Note: the PDK is modified. The flow below ran on ASAP7 with modified .lib files, in which the cells' delays, pin capacitances and power were randomly rescaled. The results are therefore not those of the original ASAP7. The other PDK files (.lef, .gds, wire RC) are unchanged.

## src/rtl/rf_batch_sequencer.sv

```systemverilog
// -----------------------------------------------------------------------------
// rf_batch_sequencer
//
// Autonomous batch controller for the LFSR / mux / register-file / ALU
// datapath. It drives the same control signals as the manual button FSM, and a
// select outside this block decides which controller owns the datapath.
//
// Two job kinds:
//   FILL    : write `count` consecutive registers starting at dst_base with
//             LFSR values (one element per cycle).
//   COMPUTE : rd[dst+i] = ALU(op_cfg, rs1[src1+i], rs2[src2+i]) for
//             i = 0..count-1, processed in ascending order. Each element takes
//             a read cycle followed by a write cycle.
// All address arithmetic wraps modulo 2**ADDR_W.
//
// Handshake: `start` is only looked at in IDLE. The job configuration is
// captured on that edge, so later input changes do not disturb a running job.
// `busy` is high from LATCH through FIN. `done` pulses for one cycle in FIN. An
// `abort` in LATCH/FILL_WR/CMP_RD/CMP_WR returns to IDLE without a `done`
// pulse. A write presented in the abort cycle still lands. If start and
// abort are both high in IDLE, start wins.
//
// Ports:
//   clk, rst          clock, asynchronous active-low reset
//   start, abort      job request / job cancel
//   mode              0 = FILL, 1 = COMPUTE
//   op_cfg            ALU code for COMPUTE
//   src1_base, src2_base, dst_base, count   job geometry
//   busy, done        job status
//   we, mux, op       register-file write enable, data_in select, ALU code
//   addr              write address
//   addr_rs1/rs2      read addresses
//   idx               elements completed in the current/last job
//   dbg_state         current FSM state encoding (debug visibility)
// -----------------------------------------------------------------------------
module rf_batch_sequencer #(
  parameter int ADDR_W = 5,
  parameter int OP_W   = 4,
  parameter int CNT_W  = 6
) (
  input  logic              clk,
  input  logic              rst,
  input  logic              start,
  input  logic              abort,
  input  logic              mode,
  input  logic [OP_W-1:0]   op_cfg,
  input  logic [ADDR_W-1:0] src1_base,
  input  logic [ADDR_W-1:0] src2_base,
  input  logic [ADDR_W-1:0] dst_base,
  input  logic [CNT_W-1:0]  count,
  output logic              busy,
  output logic              done,
  output logic              we,
  output logic              mux,
  output logic [OP_W-1:0]   op,
  output logic [ADDR_W-1:0] addr,
  output logic [ADDR_W-1:0] addr_rs1,
  output logic [ADDR_W-1:0] addr_rs2,
  output logic [CNT_W-1:0]  idx,
  output logic [2:0]        dbg_state
);

  typedef enum logic [2:0] {
    S_IDLE    = 3'd0,
    S_LATCH   = 3'd1,
    S_FILL_WR = 3'd2,
    S_CMP_RD  = 3'd3,
    S_CMP_WR  = 3'd4,
    S_FIN     = 3'd5
  } state_t;

  state_t            state_q, state_d;

  // Latched job configuration
  logic              mode_q, mode_d;
  logic [OP_W-1:0]   op_cfg_q, op_cfg_d;
  logic [ADDR_W-1:0] src1_q, src1_d;
  logic [ADDR_W-1:0] src2_q, src2_d;
  logic [ADDR_W-1:0] dst_q, dst_d;
  logic [CNT_W-1:0]  count_q, count_d;

  // Registered outputs
  logic              busy_q, busy_d;
  logic              done_q, done_d;
  logic              we_q, we_d;
  logic              mux_q, mux_d;
  logic [OP_W-1:0]   op_q, op_d;
  logic [ADDR_W-1:0] addr_q, addr_d;
  logic [ADDR_W-1:0] rs1_q, rs1_d;
  logic [ADDR_W-1:0] rs2_q, rs2_d;
  logic [CNT_W-1:0]  idx_q, idx_d;

  // Element bookkeeping. Offsets are truncated to ADDR_W so that block
  // addresses wrap around the register file, including when count exceeds
  // the file depth.
  logic [CNT_W-1:0]  idx_inc;
  logic              last_elem;
  logic [ADDR_W-1:0] off_cur;
  logic [ADDR_W-1:0] off_nxt;

  assign idx_inc   = idx_q + CNT_W'(1);
  assign last_elem = (idx_inc == count_q);
  assign off_cur   = idx_q[ADDR_W-1:0];
  assign off_nxt   = idx_inc[ADDR_W-1:0];

  // The next-state logic also computes every output's next value, so all
  // outputs come straight from flops and describe the state being entered.
  always_comb begin
    state_d  = state_q;
    mode_d   = mode_q;
    op_cfg_d = op_cfg_q;
    src1_d   = src1_q;
    src2_d   = src2_q;
    dst_d    = dst_q;
    count_d  = count_q;
    busy_d   = busy_q;
    done_d   = 1'b0;
    we_d     = 1'b0;
    mux_d    = mux_q;
    op_d     = op_q;
    addr_d   = addr_q;
    rs1_d    = rs1_q;
    rs2_d    = rs2_q;
    idx_d    = idx_q;

    case (state_q)
      S_IDLE: begin
        busy_d = 1'b0;
        if (start) begin
          state_d  = S_LATCH;
          busy_d   = 1'b1;
          mode_d   = mode;
          op_cfg_d = op_cfg;
          src1_d   = src1_base;
          src2_d   = src2_base;
          dst_d    = dst_base;
          count_d  = count;
          idx_d    = '0;
          op_d     = '0;
        end
      end

      S_LATCH: begin
        if (abort) begin
          state_d = S_IDLE;
          busy_d  = 1'b0;
        end else if (count_q == '0) begin
          state_d = S_FIN;
          done_d  = 1'b1;
        end else if (!mode_q) begin
          state_d = S_FILL_WR;
          we_d    = 1'b1;
          mux_d   = 1'b0;
          addr_d  = dst_q;
        end else begin
          state_d = S_CMP_RD;
          mux_d   = 1'b1;
          op_d    = op_cfg_q;
          rs1_d   = src1_q;
          rs2_d   = src2_q;
        end
      end

      S_FILL_WR: begin
        // The write presented this cycle lands on this edge regardless of
        // abort, so the element counts as completed.
        idx_d = idx_inc;
        if (abort) begin
          state_d = S_IDLE;
          busy_d  = 1'b0;
        end else if (last_elem) begin
          state_d = S_FIN;
          done_d  = 1'b1;
        end else begin
          we_d   = 1'b1;
          addr_d = dst_q + off_nxt;
        end
      end

      S_CMP_RD: begin
        if (abort) begin
          state_d = S_IDLE;
          busy_d  = 1'b0;
        end else begin
          state_d = S_CMP_WR;
          we_d    = 1'b1;
          addr_d  = dst_q + off_cur;
        end
      end

      S_CMP_WR: begin
        idx_d = idx_inc;
        if (abort) begin
          state_d = S_IDLE;
          busy_d  = 1'b0;
        end else if (last_elem) begin
          state_d = S_FIN;
          done_d  = 1'b1;
        end else begin
          state_d = S_CMP_RD;
          rs1_d   = src1_q + off_nxt;
          rs2_d   = src2_q + off_nxt;
        end
      end

      S_FIN: begin
        state_d = S_IDLE;
        busy_d  = 1'b0;
      end

      default: begin
        state_d = S_IDLE;
        busy_d  = 1'b0;
      end
    endcase
  end

  always_ff @(posedge clk or negedge rst) begin
    if (!rst) begin
      state_q  <= S_IDLE;
      mode_q   <= 1'b0;
      op_cfg_q <= '0;
      src1_q   <= '0;
      src2_q   <= '0;
      dst_q    <= '0;
      count_q  <= '0;
      busy_q   <= 1'b0;
      done_q   <= 1'b0;
      we_q     <= 1'b0;
      mux_q    <= 1'b0;
      op_q     <= '0;
      addr_q   <= '0;
      rs1_q    <= '0;
      rs2_q    <= '0;
      idx_q    <= '0;
    end else begin
      state_q  <= state_d;
      mode_q   <= mode_d;
      op_cfg_q <= op_cfg_d;
      src1_q   <= src1_d;
      src2_q   <= src2_d;
      dst_q    <= dst_d;
      count_q  <= count_d;
      busy_q   <= busy_d;
      done_q   <= done_d;
      we_q     <= we_d;
      mux_q    <= mux_d;
      op_q     <= op_d;
      addr_q   <= addr_d;
      rs1_q    <= rs1_d;
      rs2_q    <= rs2_d;
      idx_q    <= idx_d;
    end
  end

  assign busy      = busy_q;
  assign done      = done_q;
  assign we        = we_q;
  assign mux       = mux_q;
  assign op        = op_q;
  assign addr      = addr_q;
  assign addr_rs1  = rs1_q;
  assign addr_rs2  = rs2_q;
  assign idx       = idx_q;
  assign dbg_state = state_q;

endmodule

```

## config.mk

```make
export PLATFORM = asap7
export DESIGN_NAME = rf_batch_sequencer
export DESIGN_NICKNAME = d
export VERILOG_FILES = /design/src/rtl/rf_batch_sequencer.sv
export SDC_FILE = /design/constraint.sdc
export NUM_CORES = 1
export LEC_CHECK = 0
export ABC_AREA = 0
export BC_NLDM_LIB_FILES = /design/modified/asap7sc7p5t_AO_RVT_FF_nldm_211120.lib /design/modified/asap7sc7p5t_INVBUF_RVT_FF_nldm_220122.lib /design/modified/asap7sc7p5t_OA_RVT_FF_nldm_211120.lib /design/modified/asap7sc7p5t_SIMPLE_RVT_FF_nldm_211120.lib /design/modified/asap7sc7p5t_SEQ_RVT_FF_nldm_220123.lib
export BUFFER_PORTS_ARGS = -buffer_cell BUFx2_ASAP7_75t_R
export CAP_MARGIN = 30
export CORE_ASPECT_RATIO = 1.25
export CORE_MARGIN = 3
export CORE_UTILIZATION = 30
export CORNER = BC
export CTS_CLUSTER_DIAMETER = 40
export CTS_CLUSTER_SIZE = 25
export DETAILED_ROUTE_END_ITERATION = 8
export GPL_ROUTABILITY_DRIVEN = 0
export SYNTH_ARGS = -nofsm -noshare
export SYNTH_HDL_FRONTEND = slang
export SYNTH_SLANG_ARGS = --single-unit
```

## constraint.sdc

```tcl
# times in ps, capacitances in fF
create_clock -name clk -period 452 [get_ports clk]
set_input_delay 22.6 -clock clk [delete_from_list [all_inputs] [get_ports clk]]
set_output_delay 22.6 -clock clk [all_outputs]
set_load 1 [all_outputs]
```

## asap7_excerpts/config.mk

```make
# From asap7/config.mk (excerpt)
# The design's config.mk overrides what is set with ?=.
export DONT_USE_CELLS          = *x1p*_ASAP7* *xp*_ASAP7*
export DONT_USE_CELLS          += SDF* ICG*
export PLACE_DENSITY ?= 0.60
export MIN_ROUTING_LAYER       ?= M2
export MIN_CLK_ROUTING_LAYER   ?= M4
export MAX_ROUTING_LAYER       ?= M7
```

## asap7_excerpts/tech.lef

```lef
# From asap7/lef/asap7_tech_1x_201209.lef (excerpt)
LAYER M1
  TYPE ROUTING ;
  DIRECTION VERTICAL ;
  PITCH 0.036 ;
  WIDTH 0.018 ;
END M1
LAYER M2
  TYPE ROUTING ;
  DIRECTION HORIZONTAL ;
  WIDTH 0.018 ;
  PITCH 0.045 0.036 ;
END M2
LAYER M3
  TYPE ROUTING ;
  DIRECTION VERTICAL ;
  PITCH 0.036 ;
  WIDTH 0.018 ;
END M3
LAYER M4
  TYPE ROUTING ;
  DIRECTION HORIZONTAL ;
  PITCH 0.048 ;
  WIDTH 0.024 ;
END M4
LAYER M5
  TYPE ROUTING ;
  DIRECTION VERTICAL ;
  PITCH 0.048 ;
  WIDTH 0.024 ;
END M5
LAYER M6
  TYPE ROUTING ;
  DIRECTION HORIZONTAL ;
  PITCH 0.064 ;
  WIDTH 0.032 ;
END M6
LAYER M7
  TYPE ROUTING ;
  DIRECTION VERTICAL ;
  PITCH 0.064 ;
  WIDTH 0.032 ;
  TYPE ROUTING ;
  DIRECTION VERTICAL ;
END M7
# From asap7/lef/asap7sc7p5t_28_R_1x_220121a.lef (excerpt)
SITE asap7sc7p5t
  CLASS CORE ;
  SIZE 0.054 BY 0.270 ;
END asap7sc7p5t
```

## asap7_excerpts/setRC.tcl

```tcl
# From asap7/setRC.tcl (excerpt)
# Resistance in kohm and capacitance in fF, per um of wire. Final timing uses extracted values instead.
set_layer_rc -layer M2 -resistance 4.62311E-02 -capacitance 1.84542E-01
set_layer_rc -layer M3 -resistance 3.63251E-02 -capacitance 1.53955E-01
set_layer_rc -layer M4 -resistance 2.03083E-02 -capacitance 1.89434E-01
set_layer_rc -layer M5 -resistance 1.93005E-02 -capacitance 1.71593E-01
set_layer_rc -layer M6 -resistance 1.18619E-02 -capacitance 1.76146E-01
set_layer_rc -layer M7 -resistance 1.25311E-02 -capacitance 1.47030E-01
set_wire_rc -signal -resistance 3.23151E-02 -capacitance 1.73323E-01
set_wire_rc -clock -resistance 5.13971E-02 -capacitance 1.44549E-01
```

## asap7_excerpts/modified/cells.lib

```liberty
/* Modified .lib (not the original ASAP7 values) */
/* Excerpt of the modified library that the flow read. Cells: for some kinds of gate, the type with
   the most instances after synthesis of the first run. It also covers part of the worst setup path
   after synthesis of the first run. Some of that path's arcs have their delay table, with only the
   index points near the path's slews and loads. Where several tables fit an arc's edges, the
   slowest sets its delay; tables that set no delay on this path are left out. Further tables are
   examples, with their first few index points only. Units and nominal conditions, the same in each
   file, are given once. Other cells, attributes and tables are omitted. */
/* /design/modified/asap7sc7p5t_AO_RVT_FF_nldm_211120.lib (modified) */
library (asap7sc7p5t_AO_RVT_FF_nldm_211120) {
  delay_model : table_lookup;
  capacitive_load_unit (1,ff);
  leakage_power_unit : "1pW";
  time_unit : "1ps";
  voltage_unit : "1V";
  nom_voltage : 0.77;
  lu_table_template (delay_template_7x7_x1) {
    variable_1 : input_net_transition;
    variable_2 : total_output_net_capacitance;
  }
  power_lut_template (power_template_7x7_x1) {
    variable_1 : input_transition_time;
    variable_2 : total_output_net_capacitance;
  }
  cell (AO21x1_ASAP7_75t_R) {
    area : 0.08748;
    leakage_power () {
      value : 194.376;
    }
    pin (Y) {
      direction : output;
      function : "(A1 * A2) + (B)";
      timing () {
        related_pin : "A2";
        timing_sense : positive_unate;
        timing_type : combinational;
        cell_rise (delay_template_7x7_x1) {
          index_1 ("5, 10");
          index_2 ("0.72, 1.44, 2.88");
          values ( \
            "15.4881, 18.3261, 23.4097", \
            "17.2162, 20.0504, 25.1391" \
          );
        }
      }
      internal_power () {
        related_pin : "B";
        when : "(!A1 * !A2)";
        rise_power (power_template_7x7_x1) {
          index_1 ("5, 10");
          index_2 ("0.72, 1.44");
          values ( \
            "0.171897, 0.179984", \
            "0.163643, 0.170298" \
          );
        }
      }
    }
    pin (A1) {
      direction : input;
      capacitance : 0.589008;
    }
    pin (A2) {
      direction : input;
      capacitance : 0.602464;
    }
    pin (B) {
      direction : input;
      capacitance : 0.60274;
    }
  }
}
/* /design/modified/asap7sc7p5t_INVBUF_RVT_FF_nldm_220122.lib (modified) */
library (asap7sc7p5t_INVBUF_RVT_FF_nldm_211120) {
  lu_table_template (delay_template_7x7_x1) {
    variable_1 : input_net_transition;
    variable_2 : total_output_net_capacitance;
  }
  cell (BUFx2_ASAP7_75t_R) {
    area : 0.0729;
    leakage_power () {
      value : 174.827;
    }
    pin (Y) {
      direction : output;
      function : "A";
      timing () {
        related_pin : "A";
        timing_sense : positive_unate;
        timing_type : combinational;
        cell_fall (delay_template_7x7_x1) {
          index_1 ("10, 20, 40");
          index_2 ("2.88, 5.76, 11.52");
          values ( \
            "26.7299, 32.5985, 43.3554", \
            "31.5881, 37.4609, 48.1523", \
            "39.1581, 45.2312, 56.063" \
          );
        }
      }
    }
    pin (A) {
      direction : input;
      capacitance : 0.571272;
    }
  }
  cell (INVx1_ASAP7_75t_R) {
    area : 0.04374;
    leakage_power () {
      value : 56.0999;
    }
    pin (Y) {
      direction : output;
      function : "!A";
      timing () {
        related_pin : "A";
        timing_sense : negative_unate;
        timing_type : combinational;
        cell_rise (delay_template_7x7_x1) {
          index_1 ("20, 40, 80");
          index_2 ("1.44, 2.88");
          values ( \
            "16.292, 22.6648", \
            "21.6945, 30.2314", \
            "29.3142, 40.694" \
          );
        }
      }
    }
    pin (A) {
      direction : input;
      capacitance : 0.888831;
    }
  }
}
/* /design/modified/asap7sc7p5t_OA_RVT_FF_nldm_211120.lib (modified) */
library (asap7sc7p5t_OA_RVT_FF_nldm_211120) {
  lu_table_template (delay_template_7x7_x1) {
    variable_1 : input_net_transition;
    variable_2 : total_output_net_capacitance;
  }
  cell (OA211x2_ASAP7_75t_R) {
    area : 0.11664;
    leakage_power () {
      value : 191.174;
    }
    pin (Y) {
      direction : output;
      function : "(A1 * B * C) + (A2 * B * C)";
      timing () {
        related_pin : "A1";
        timing_sense : positive_unate;
        timing_type : combinational;
        cell_rise (delay_template_7x7_x1) {
          index_1 ("5, 10");
          index_2 ("1.44, 2.88, 5.76");
          values ( \
            "19.359, 22.2435, 27.0076", \
            "20.7787, 23.5675, 28.3545" \
          );
        }
      }
    }
    pin (A1) {
      direction : input;
      capacitance : 0.530343;
    }
    pin (A2) {
      direction : input;
      capacitance : 0.559011;
    }
    pin (B) {
      direction : input;
      capacitance : 0.428277;
    }
    pin (C) {
      direction : input;
      capacitance : 0.438316;
    }
  }
}
/* /design/modified/asap7sc7p5t_SIMPLE_RVT_FF_nldm_211120.lib (modified) */
library (asap7sc7p5t_SIMPLE_RVT_FF_nldm_250407) {
  lu_table_template (delay_template_7x7) {
    variable_1 : input_net_transition;
    variable_2 : total_output_net_capacitance;
  }
  power_lut_template (power_template_7x7) {
    variable_1 : input_transition_time;
    variable_2 : total_output_net_capacitance;
  }
  cell (AND2x2_ASAP7_75t_R) {
    area : 0.08748;
    cell_leakage_power : 185.521;
    leakage_power () {
      value : 185.521;
    }
    pin (Y) {
      direction : output;
      function : "(A * B)";
    }
    pin (A) {
      direction : input;
      capacitance : 0.616424;
    }
    pin (B) {
      direction : input;
      capacitance : 0.628942;
    }
  }
  cell (AND3x1_ASAP7_75t_R) {
    area : 0.08748;
    pin (Y) {
      direction : output;
      function : "(A * B * C)";
      timing () {
        related_pin : "A";
        timing_sense : positive_unate;
        timing_type : combinational;
        cell_rise (delay_template_7x7) {
          index_1 ("20, 40");
          index_2 ("2.88, 5.76");
          values ( \
            "22.0651, 28.6267", \
            "24.9796, 31.674" \
          );
        }
      }
    }
    pin (A) {
      direction : input;
      capacitance : 0.712121;
    }
    pin (B) {
      direction : input;
      capacitance : 0.667567;
    }
    pin (C) {
      direction : input;
      capacitance : 0.703505;
    }
  }
  cell (FAx1_ASAP7_75t_R) {
    area : 0.20412;
    cell_leakage_power : 190.513;
    leakage_power () {
      value : 190.513;
    }
    pin (CON) {
      direction : output;
      function : "(!A * !B) + (!A * !CI) + (!B * !CI)";
      timing () {
        related_pin : "CI";
        timing_sense : negative_unate;
        timing_type : combinational;
        when : "(A * !B)";
        cell_fall (delay_template_7x7) {
          index_1 ("40, 80");
          index_2 ("0.72, 1.44, 2.88");
          values ( \
            "21.1825, 25.7656, 33.5152", \
            "26.6252, 32.5766, 42.7898" \
          );
        }
      }
    }
    pin (SN) {
      direction : output;
      function : "(A * B * !CI) + (A * !B * CI) + (!A * B * CI) + (!A * !B * !CI)";
    }
    pin (A) {
      direction : input;
      capacitance : 2.20674;
    }
    pin (B) {
      direction : input;
      capacitance : 2.42134;
    }
    pin (CI) {
      direction : input;
      capacitance : 1.78339;
    }
  }
  cell (NAND2x1_ASAP7_75t_R) {
    area : 0.08748;
    cell_leakage_power : 138.013;
    leakage_power () {
      value : 138.013;
    }
    pin (Y) {
      direction : output;
      function : "(!A) + (!B)";
      timing () {
        related_pin : "A";
        timing_sense : negative_unate;
        timing_type : combinational;
        cell_rise (delay_template_7x7) {
          index_1 ("5, 10, 20");
          index_2 ("0.72, 1.44, 2.88");
          values ( \
            "6.4366, 8.09848, 11.3289", \
            "7.797, 9.46881, 12.7212", \
            "10.2043, 12.1934, 15.5741" \
          );
        }
      }
    }
    pin (A) {
      direction : input;
      capacitance : 1.39188;
    }
    pin (B) {
      direction : input;
      capacitance : 1.39391;
    }
  }
  cell (NOR2x1_ASAP7_75t_R) {
    area : 0.08748;
    cell_leakage_power : 83.0299;
    leakage_power () {
      value : 83.0299;
    }
    pin (Y) {
      direction : output;
      function : "(!A * !B)";
      timing () {
        related_pin : "A";
        timing_sense : negative_unate;
        timing_type : combinational;
        cell_rise (delay_template_7x7) {
          index_1 ("5, 10");
          index_2 ("0.72, 1.44, 2.88");
          values ( \
            "5.83477, 7.45926, 10.6366", \
            "6.88282, 8.55916, 11.7524" \
          );
        }
      }
    }
    pin (A) {
      direction : input;
      capacitance : 1.23107;
    }
    pin (B) {
      direction : input;
      capacitance : 1.24773;
    }
  }
  cell (OR2x2_ASAP7_75t_R) {
    area : 0.08748;
    pin (Y) {
      direction : output;
      function : "(A) + (B)";
      timing () {
        related_pin : "B";
        timing_sense : positive_unate;
        timing_type : combinational;
        cell_fall (delay_template_7x7) {
          index_1 ("5, 10, 20, 40");
          index_2 ("1.44, 2.88, 5.76");
          values ( \
            "23.5263, 27.0748, 33.0224", \
            "25.6878, 29.2426, 35.187", \
            "30.0801, 33.6151, 39.5731", \
            "36.7659, 40.4298, 46.4971" \
          );
        }
      }
    }
    pin (A) {
      direction : input;
      capacitance : 0.510966;
    }
    pin (B) {
      direction : input;
      capacitance : 0.509117;
    }
  }
  cell (OR3x1_ASAP7_75t_R) {
    area : 0.08748;
    cell_leakage_power : 108.482;
    leakage_power () {
      value : 108.482;
    }
    pin (Y) {
      direction : output;
      function : "(A) + (B) + (C)";
    }
    pin (A) {
      direction : input;
      capacitance : 0.581789;
    }
    pin (B) {
      direction : input;
      capacitance : 0.545736;
    }
    pin (C) {
      direction : input;
      capacitance : 0.575179;
    }
  }
  cell (TIEHIx1_ASAP7_75t_R) {
    area : 0.04374;
    cell_leakage_power : 1.89401;
    leakage_power () {
      value : 1.89401;
    }
    pin (H) {
      direction : output;
      function : "1";
    }
  }
  cell (XNOR2x2_ASAP7_75t_R) {
    area : 0.16038;
    cell_leakage_power : 287.119;
    leakage_power () {
      value : 287.119;
    }
    pin (Y) {
      direction : output;
      function : "(A * B) + (!A * !B)";
      timing () {
        related_pin : "B";
        timing_sense : non_unate;
        timing_type : combinational;
        cell_rise (delay_template_7x7) {
          index_1 ("5, 10");
          index_2 ("1.44, 2.88");
          values ( \
            "28.1898, 31.3494", \
            "30.2297, 33.3796" \
          );
        }
      }
      internal_power () {
        related_pin : "B";
        rise_power (power_template_7x7) {
          index_1 ("5, 10, 20");
          index_2 ("1.44, 2.88, 5.76");
          values ( \
            "2.17814, 2.21252, 2.24169", \
            "2.15733, 2.18965, 2.22061", \
            "2.14472, 2.17768, 2.20893" \
          );
        }
      }
    }
    pin (A) {
      direction : input;
      capacitance : 1.32033;
    }
    pin (B) {
      direction : input;
      capacitance : 1.23749;
    }
  }
}
/* /design/modified/asap7sc7p5t_SEQ_RVT_FF_nldm_220123.lib (modified) */
library (asap7sc7p5t_SEQ_RVT_FF_nldm_220123) {
  lu_table_template (delay_template_7x7) {
    variable_1 : input_net_transition;
    variable_2 : total_output_net_capacitance;
  }
  power_lut_template (passive_power_template_7x1) {
    variable_1 : input_transition_time;
  }
  cell (DFFASRHQNx1_ASAP7_75t_R) {
    area : 0.37908;
    leakage_power () {
      value : 268.846;
    }
    pin (QN) {
      direction : output;
      function : "IQN";
      timing () {
        related_pin : "CLK";
        timing_sense : non_unate;
        timing_type : rising_edge;
        cell_fall (delay_template_7x7) {
          index_1 ("5, 10");
          index_2 ("0.72, 1.44, 2.88");
          values ( \
            "36.1572, 40.0363, 46.289", \
            "37.6741, 41.5581, 47.8116" \
          );
        }
      }
    }
    pin (CLK) {
      direction : input;
      capacitance : 0.654098;
      internal_power () {
        when : "(!D * !RESETN * !SETN * !QN)";
        rise_power (passive_power_template_7x1) {
          index_1 ("5, 10, 20");
          values ( \
            "0.3345, 0.32966, 0.324972" \
          );
        }
      }
    }
    pin (D) {
      direction : input;
      capacitance : 0.810458;
    }
    pin (RESETN) {
      direction : input;
      capacitance : 1.04378;
    }
    pin (SETN) {
      direction : input;
      capacitance : 1.5138;
    }
    ff (IQN,IQNN) {
      clear : "!SETN";
      clocked_on : "CLK";
      next_state : "!D";
      preset : "!RESETN";
    }
  }
}
```

(results with the modified .lib)
-- The excerpt's cells in the synthesized netlist of the first run
- cells by type (library cell ; number ; total area (µm²)):
    DFFASRHQNx1 ; 58 ; 21.987
    AO21x1 ; 46 ; 4.024
    INVx1 ; 45 ; 1.968
    NOR2x1 ; 29 ; 2.537
    AND2x2 ; 20 ; 1.750
    XNOR2x2 ; 17 ; 2.726
    NAND2x1 ; 13 ; 1.137
    OR3x1 ; 12 ; 1.050
    FAx1 ; 8 ; 1.633
    BUFx2 ; 8 ; 0.583
    OA211x2 ; 7 ; 0.816
    AND3x1 ; 7 ; 0.612
    OR2x2 ; 5 ; 0.437
    TIEHIx1 ; 1 ; 0.044
    types not in the excerpt (18) ; 52 ; 6.809
    all cells ; 328 ; 48.114

-- Cell delays on the worst setup path before layout of the first run
No wires, ideal clock.
- path type: register to register
- clock arrival at the launching flip-flop: 0.0 ps
- arc by arc (library cell ; pins ; transitions ; slew at the input (ps) ; fanout ; load capacitance (fF) ; arc delay (ps) ; output arrival (ps)):
    DFFASRHQNx1 ; CLK -> QN ; rise -> fall ; 0.0 ; 1 ; 0.57 ; 33.8 ; 33.8
    BUFx2 ; A -> Y ; fall -> fall ; 13.3 ; 9 ; 7.17 ; 36.8 ; 70.6
    INVx1 ; A -> Y ; fall -> rise ; 32.1 ; 3 ; 2.87 ; 27.2 ; 97.8
    AND3x1 ; A -> Y ; rise -> rise ; 34.4 ; 5 ; 3.68 ; 26.0 ; 123.9
    XNOR2x2 ; B -> Y ; rise -> fall ; 22.0 ; 2 ; 1.75 ; 39.6 ; 163.5
    OR2x2 ; B -> Y ; fall -> fall ; 13.1 ; 1 ; 1.78 ; 27.9 ; 191.3
    FAx1 ; CI -> CON ; fall -> rise ; 13.4 ; 4 ; 4.16 ; 37.6 ; 228.9
    FAx1 ; CI -> CON ; rise -> fall ; 70.2 ; 1 ; 1.21 ; 29.1 ; 258.0
    XOR2x2 ; A -> Y ; fall -> rise ; 38.5 ; 1 ; 0.63 ; 41.2 ; 299.2
    AND2x2 ; B -> Y ; rise -> rise ; 9.9 ; 1 ; 1.24 ; 12.8 ; 312.1
    XNOR2x2 ; B -> Y ; rise -> rise ; 6.6 ; 1 ; 0.60 ; 27.0 ; 339.0
    AO21x1 ; A2 -> Y ; rise -> rise ; 9.5 ; 1 ; 0.81 ; 17.4 ; 356.4
- arrival time: 356.4 ps
- data required time: 437.1 ps
- path slack: 80.7 ps

(results with the modified .lib)
==> out/metrics.yaml, run 1 <==
r2r-start: "idx[0]$_DFFE_PN0P_"
synthDistinctLibCells: 32
cts_root_buf: "BUFx4"
cts_buffers: 9
std_cell_rows: 51
syn-instance-count: 328
p_leak_nw: 57.3
dr_wl_m3_um: 568
wl_m2_um: 384
ys_seq_area_frac: 0.457
hold_start: "op_cfg[3]"
cp-start-kind: "flop"
critPathRequiredTime_ps: 514
cts_tree: "built"
grt_max_degree: 51
rr_endpoint: "addr_rs1[3]$_DFFE_PN0P_"
hpwl_um: 876
drtIter0Drc: 80
setup_tns_ps: 0
synth_top_flop_cell: "DFFASRHQNx1"
crit_type: "flop to flop"
wl_m4_um: 109
grt_pass1_vias: 3397
ant_nets: 0
nNetsFinal: 542
cts_max_level: 3
p_sw_frac: 0.358
vias: 3474
min_period_ps: 420
worstRegToRegCells: 7
synth.largest_area_cell: "DFFASRHQNx1"
diodes: 0
die-area_um2: 349
crit_fanout: 11
cap_violations: 0
worst_ir_drop_vdd_uv: 4940
status: "complete, no violations"
p_per_area_nw_per_um2: 21100
dr.pass1.iters: 4
internal-power_w: 0.000853
grt_pass1_wl_mm: 1.75
fmaxAchievable_mhz: 2380
insertion_delay_ps: 76
post-route-period-util: 0.930
fp.dieH_um: 20.2
area_growth_pct: 31.2
yosys-top-cells-area: "DFFASRHQNx1 46%, AO21x1 8.4%, XNOR2x2 5.7%, NOR2x1 5.3%, INVx1 4.1%"
fp.dieW_um: 17.3
finalHoldViolCount: 0
yosysMostFrequentCell: "DFFASRHQNx1"
rsz0062_at_grt: "no"
reg2reg_setup_slack_ps: 32
tightest_slew_ps: 185
switching_power_w: 0.000476
placedCellCount: 538
io_buffers: 61
ys_top_cells_by_count: "58 x DFFASRHQNx1, 46 x AO21x1, 45 x INVx1"
fillCellCount: 793
hold_class: "primary input to flop"
p_seq_frac: 0.290
arrival_ps: 482
io_pins: 62
fin_skew_ps: 4.12
drt-vias-per-instance: 5.69
clkPwrFrac: 0.178
path_clk_slew_ps: 28
synth_top_area_frac: 0.457
end_kind: "flop"
avgSynthCellArea_um2: 0.147
utilization: 0.406
wl_per_cell_um: 1.83
grt_remaining_overflow: 0
cts.sinks: 58
core_um2: 155
min_path_cells: 4
stdcell_count: 611
combPwrFrac: 0.532
cts_buffer_depth: 2
power_w: 0.00133
ys_async_sr_fraction: 1.00
drv_slew: 0
start_util: 0.310
syn-cell-area_um2: 48.1
postRouteWirelength_mm: 1.12
yosys_warnings: 1
grt_use_total: 0.0397
slew-limit-headroom: 0.421
hold_end: "op_cfg_q[3]$_DFFE_PN0P_"
synth_seq_cells: 58
drive_gt1_frac: 0.397
setup_viol_count_final: 0
drc: 0
[metal layers]
layer,GRT usage,vias to the layer above,share of wire
M1,-,1347,-
M2,0.0732,1912,0.34
M3,0.0838,165,0.51
M4,0.0184,50,0.097
M5,0.0178,0,0.051
M6,0,0,0
M7,0,-,0
[worst max-delay path, cell delays in order, from the launching register on]
cell and delay [ps]:
DFFASRHQNx1 71, OR4x1 53, XNOR2x2 44, XOR2x2 35, OR4x1 52, AO32x1 55, INVx1 62, AO21x1 30
[sequential cells by signal, indices dropped and copies added (netlist names), 3 cells and up]
| signal | cells |
|---|---|
| src1_q | 5 |
| dst_q | 5 |
| op_cfg_q | 4 |
| addr_rs2 | 5 |
| idx | 6 |
| count_q | 6 |
| op | 4 |
| src2_q | 5 |
| addr_rs1 | 5 |
| addr | 5 |
| dbg_state | 3 |
[stage by stage]
step / hold WS [ps] / area [um2] / worst slack [ps]
floorplan: 5.87 / 50.6 / 80.7
global placement: 39.3 / 57.1 / 47.8
detailed placement: 39.4 / 57.1 / 42.2
CTS: 2.46 / 63.1 / 36.5
global route: 1.37 / 63.1 / 20.9
finish: 5.31 / 63.1 / 31.6
[worst max path at each step]
stage | slack (ps) | cells past startpoint | start | endpoint
2_1_floorplan | 81 | 11 | dbg_state[0]$_DFFE_PN0P_ | addr[3]$_DFFE_PN0P_
3_3_place_gp | 48 | 7 | idx[0]$_DFFE_PN0P_ | addr_rs1[0]$_DFFE_PN0P_
3_5_place_dp | 42 | 7 | idx[0]$_DFFE_PN0P_ | addr_rs1[3]$_DFFE_PN0P_
4_1_cts | 36 | 7 | idx[0]$_DFFE_PN0P_ | addr_rs1[3]$_DFFE_PN0P_
5_1_grt | 21 | 7 | idx[0]$_DFFE_PN0P_ | addr_rs1[0]$_DFFE_PN0P_
6_report | 32 | 7 | idx[0]$_DFFE_PN0P_ | addr_rs1[3]$_DFFE_PN0P_
[cell usage in the layout, fill, tap and decap left out, types with 2 or more instances in the layout]
cell type / count
AND5x1: 2
INVx2: 3
OR4x1: 3
OR2x2: 5
OR3x1: 12
BUFx3: 5
DFFASRHQNx1: 58
NAND2x1: 13
AO21x1: 46
TIEHIx1: 58
BUFx2: 117
FAx1: 8
OAI22x1: 3
OA21x2: 7
AOI211x1: 3
INVx1: 45
XOR2x2: 6
AND3x1: 7
AO31x2: 2
OAI21x1: 6
OA211x2: 7
BUFx4: 9
XNOR2x2: 17
AOI21x1: 8
NOR2x1: 29
AND2x2: 20
[power groups by stage]
| stage | sequential [W] | clock [W] | combinational, W |
|---|---|---|---|
| finish | 0.000385 | 0.000237 | 0.000707 |
| global route | 0.000392 | 0.000247 | 0.000739 |
| CTS | 0.000387 | 0.000240 | 0.000714 |
| detailed placement | 0.000392 | 0 | 0.000697 |
| global placement | 0.000392 | 0 | 0.000692 |
| floorplan | 0.000370 | 0 | 0.000610 |
[cell families (layout without fill, tap and decap cells)]
logic type | after synthesis | count (layout) | share of synthesized area
AND/OR/NAND/NOR | 93 | 93 | 0.172
flip-flops | 58 | 58 | 0.457
AO/OA/AOI/OAI | 85 | 85 | 0.187
adder cells (fa/ha/maj) | 9 | 9 | 0.0367
XOR/XNOR | 24 | 24 | 0.0803
buffers and inverters | 58 | 182 | 0.0658
other | 1 | 58 | 0.000909
[repair_timing]
item                      CTS  global route
resized for setup           0             0
hold endpoints to repair   56             0
hold buffers               57             0
setup buffers               0             0
[layout make-up]
type                            count  area, um2  share of cell area
Sequential cell                    58       22.0               0.348
Multi-Input combinational cell    211       22.9               0.363
Tie cell                           58       2.54              0.0402
Clock inverter                      4      0.277             0.00439
Tap cell                          102       2.97              0.0471
Timing Repair Buffer              121       8.88               0.141
Clock buffer                       12       1.59              0.0252
Inverter                           45       1.97              0.0312
No activity file was read; power rests on OpenSTA's default activity.
==> run 2: changes to the inputs <==
==> constraint.sdc (replaced) <==
# times in ps, capacitances in fF
create_clock -name clk -period 510 [get_ports clk]
set_input_delay 25.5 -clock clk [delete_from_list [all_inputs] [get_ports clk]]
set_output_delay 25.5 -clock clk [all_outputs]
set_load 1 [all_outputs]
(results with the modified .lib)
==> out/metrics.yaml, run 2 (synthesis gave the netlist of run 1 again) <==
placedCellCount: 537  # -0.19%
post-route-period-util: 0.822  # -0.108
cts_buffer_depth: 2  # unchanged
rr_endpoint: "addr_rs1[0]$_DFFE_PN0P_"
cap_violations: 0  # unchanged
fin_skew_ps: 4.16  # +0.0411 ps
clkPwrFrac: 0.228  # +0.050
p_sw_frac: 0.338  # -0.0205
grt_pass1_wl_mm: 1.80  # +2.9%
cts_tree: "built"
core_um2: 155  # unchanged
min_path_cells: 4  # unchanged
seqCellArea_um2: 22.0  # unchanged
cpLargestDelayFamily: "simple AND/OR/NAND/NOR gates"
layout_commonest_cell: "BUFx2"
wl_per_cell_um: 1.85  # +1.1%
hpwl_um: 901  # +2.7%
p_seq_frac: 0.275  # -0.015
grt_use_total: 0.0403  # +0.000638
cts_root_buf: "BUFx4"
tightest_slew_ps: 186  # +0.622 ps
multiInputGateArea_um2: 22.9  # unchanged
postCtsSetupBuffers: 0  # unchanged
layout_common_cells: "116 x BUFx2, 58 x DFFASRHQNx1, 58 x TIEHIx1"
area_growth_pct: 32.3
cts_resized: 0  # unchanged
grt_max_degree: 51  # unchanged
insertion_delay_ps: 75  # about the same
fp.dieW_um: 17.3  # unchanged
cp_slowest_cell: "DFFASRHQNx1"
slowest_delay_ps: 72  # about the same
min_period_ps: 419  # -1.07 ps
crit_chain: "OR4x1 -> XNOR2x2 -> XOR2x2 -> OR4x1 -> AO32x1 -> INVx1 -> AO21x1"
crit_top_cell: "OR4x1"
status: "complete, no violations"
nNetsFinal: 540  # -0.37%
diodes: 0  # unchanged
drtIter0Drc: 60  # -25%
cts.sinks: 58  # unchanged
fmaxAchievable_mhz: 2380  # +0.26%
hold_class: "primary input to flop"
drv_slew: 0  # unchanged
io_buffers: 61  # unchanged
io_pins: 62  # unchanged
worst_ir_drop_vdd_uv: 5880  # +19%
setup_tns_ps: 0  # unchanged
std_cell_rows: 51  # unchanged
drt-vias-per-instance: 5.64  # -0.86%
worstRegToRegCells: 7  # unchanged
path_clk_slew_ps: 28  # about the same
fillCellCount: 812  # +2.4%
finalHoldViolCount: 0  # unchanged
slew-limit-headroom: 0.419  # -0.00194
worst-path-stages: 7  # unchanged
r2r-start: "idx[0]$_DFFE_PN0P_"
switching_power_w: 0.000424  # -11%
hold_start: "abort"
cts_hold_buf: 56  # -1.8%
crit_fanout: 11  # unchanged
drive_gt1_frac: 0.394  # -0.00238
start_util: 0.310  # unchanged
p_leak_nw: 58.5  # +2.1%
crit_type: "flop to flop"
rsz0062_at_grt: "no"
die-area_um2: 349  # unchanged
stdcell_count: 609  # -0.33%
fp.dieH_um: 20.2  # unchanged
dr.pass1.iters: 2  # -2
vias: 3433  # -1.2%
postRouteWirelength_mm: 1.13  # +0.80%
end_kind: "flop"
hold_end: "busy$_DFFE_PN0P_"
grt_remaining_overflow: 0  # unchanged
cts_buffers: 9  # unchanged
worstPathBufferInverterCount: 1  # unchanged
cp-start-kind: "flop"
grt_pass1_vias: 3400  # +0.088%
arrival_ps: 481  # -2 ps
reg2reg_setup_slack_ps: 91  # +59 ps
setup_viol_count_final: 0  # unchanged
critPathRequiredTime_ps: 572  # +58 ps
internal-power_w: 0.000831  # -2.6%
p_per_area_nw_per_um2: 19700  # -6.4%
combPwrFrac: 0.498  # -0.034
cts_max_level: 3  # unchanged
ant_nets: 0  # unchanged
drc: 0  # unchanged
run 2: cell types whose count changed in the layout (fill, tap and decap cells not counted):
cell / before / now
INVx2: 3 / 1
BUFx6f: 1 / 0
BUFx24: 1 / 3
BUFx2: 117 / 116
INVx4: 0 / 1
INVx5: 1 / 0
run 2: area by class of cell:
type / count / area share
tap: 102 / 0.0467
clock buffer: 14 / 0.0378
inverter: 45 / 0.0309
tie: 58 / 0.0399
multi-input combinational: 211 / 0.360
sequential: 58 / 0.345
timing repair buffer: 119 / 0.137
clock inverter: 2 / 0.00229
run 2: per-layer routing:
metal | vias up | wire length, um | track usage
M7 | - | 0 | 0
M5 | 0 | 44 | 0.0141
M2 | 1912 | 413 | 0.0796
M6 | 0 | 0 | 0
M1 | 1342 | - | -
M3 | 131 | 575 | 0.0841
M4 | 48 | 94 | 0.0182
run 2: power groups by stage:
stage / sequential (W) / combinational (W) / clock [W]
final: 0.000344 / 0.000624 / 0.000286
after floorplan: 0.000328 / 0.000541 / 0
after global routing: 0.000350 / 0.000652 / 0.000295
after detailed placement: 0.000350 / 0.000615 / 0
after CTS: 0.000345 / 0.000630 / 0.000289
after global placement: 0.000349 / 0.000610 / 0
run 2: worst reg2reg max path: stages (launching register included):
cell,delay [ps]
DFFASRHQNx1,72
OR4x1,54
XNOR2x2,43
XOR2x2,35
OR4x1,52
AO32x1,56
INVx1,63
AO21x1,32
run 2: how the worst max path moves through the flow:
stage	startpoint	end	slack, ps
floorplan	dbg_state[0]$_DFFE_PN0P_	addr[3]$_DFFE_PN0P_	139
global placement	idx[0]$_DFFE_PN0P_	addr_rs2[3]$_DFFE_PN0P_	107
detailed placement	idx[0]$_DFFE_PN0P_	addr_rs1[0]$_DFFE_PN0P_	99
CTS	idx[0]$_DFFE_PN0P_	addr_rs1[0]$_DFFE_PN0P_	94
global route	idx[0]$_DFFE_PN0P_	addr_rs2[3]$_DFFE_PN0P_	81
finish	idx[0]$_DFFE_PN0P_	addr_rs1[0]$_DFFE_PN0P_	91
run 2: stage by stage:
step                      cell area (um2)   util  setup slack [ps]  hold slack (ps)  power, W
after floorplan                      50.6      -               139             8.77  0.000869
after global placement               57.0  0.367               107             39.4  0.000960
after detailed placement             57.0  0.367              98.7             39.2  0.000966
after CTS                            63.7  0.410              94.0             2.73   0.00126
after global routing                 63.7  0.410              80.8             2.51   0.00130
final                                63.7  0.410              90.7             4.78   0.00125
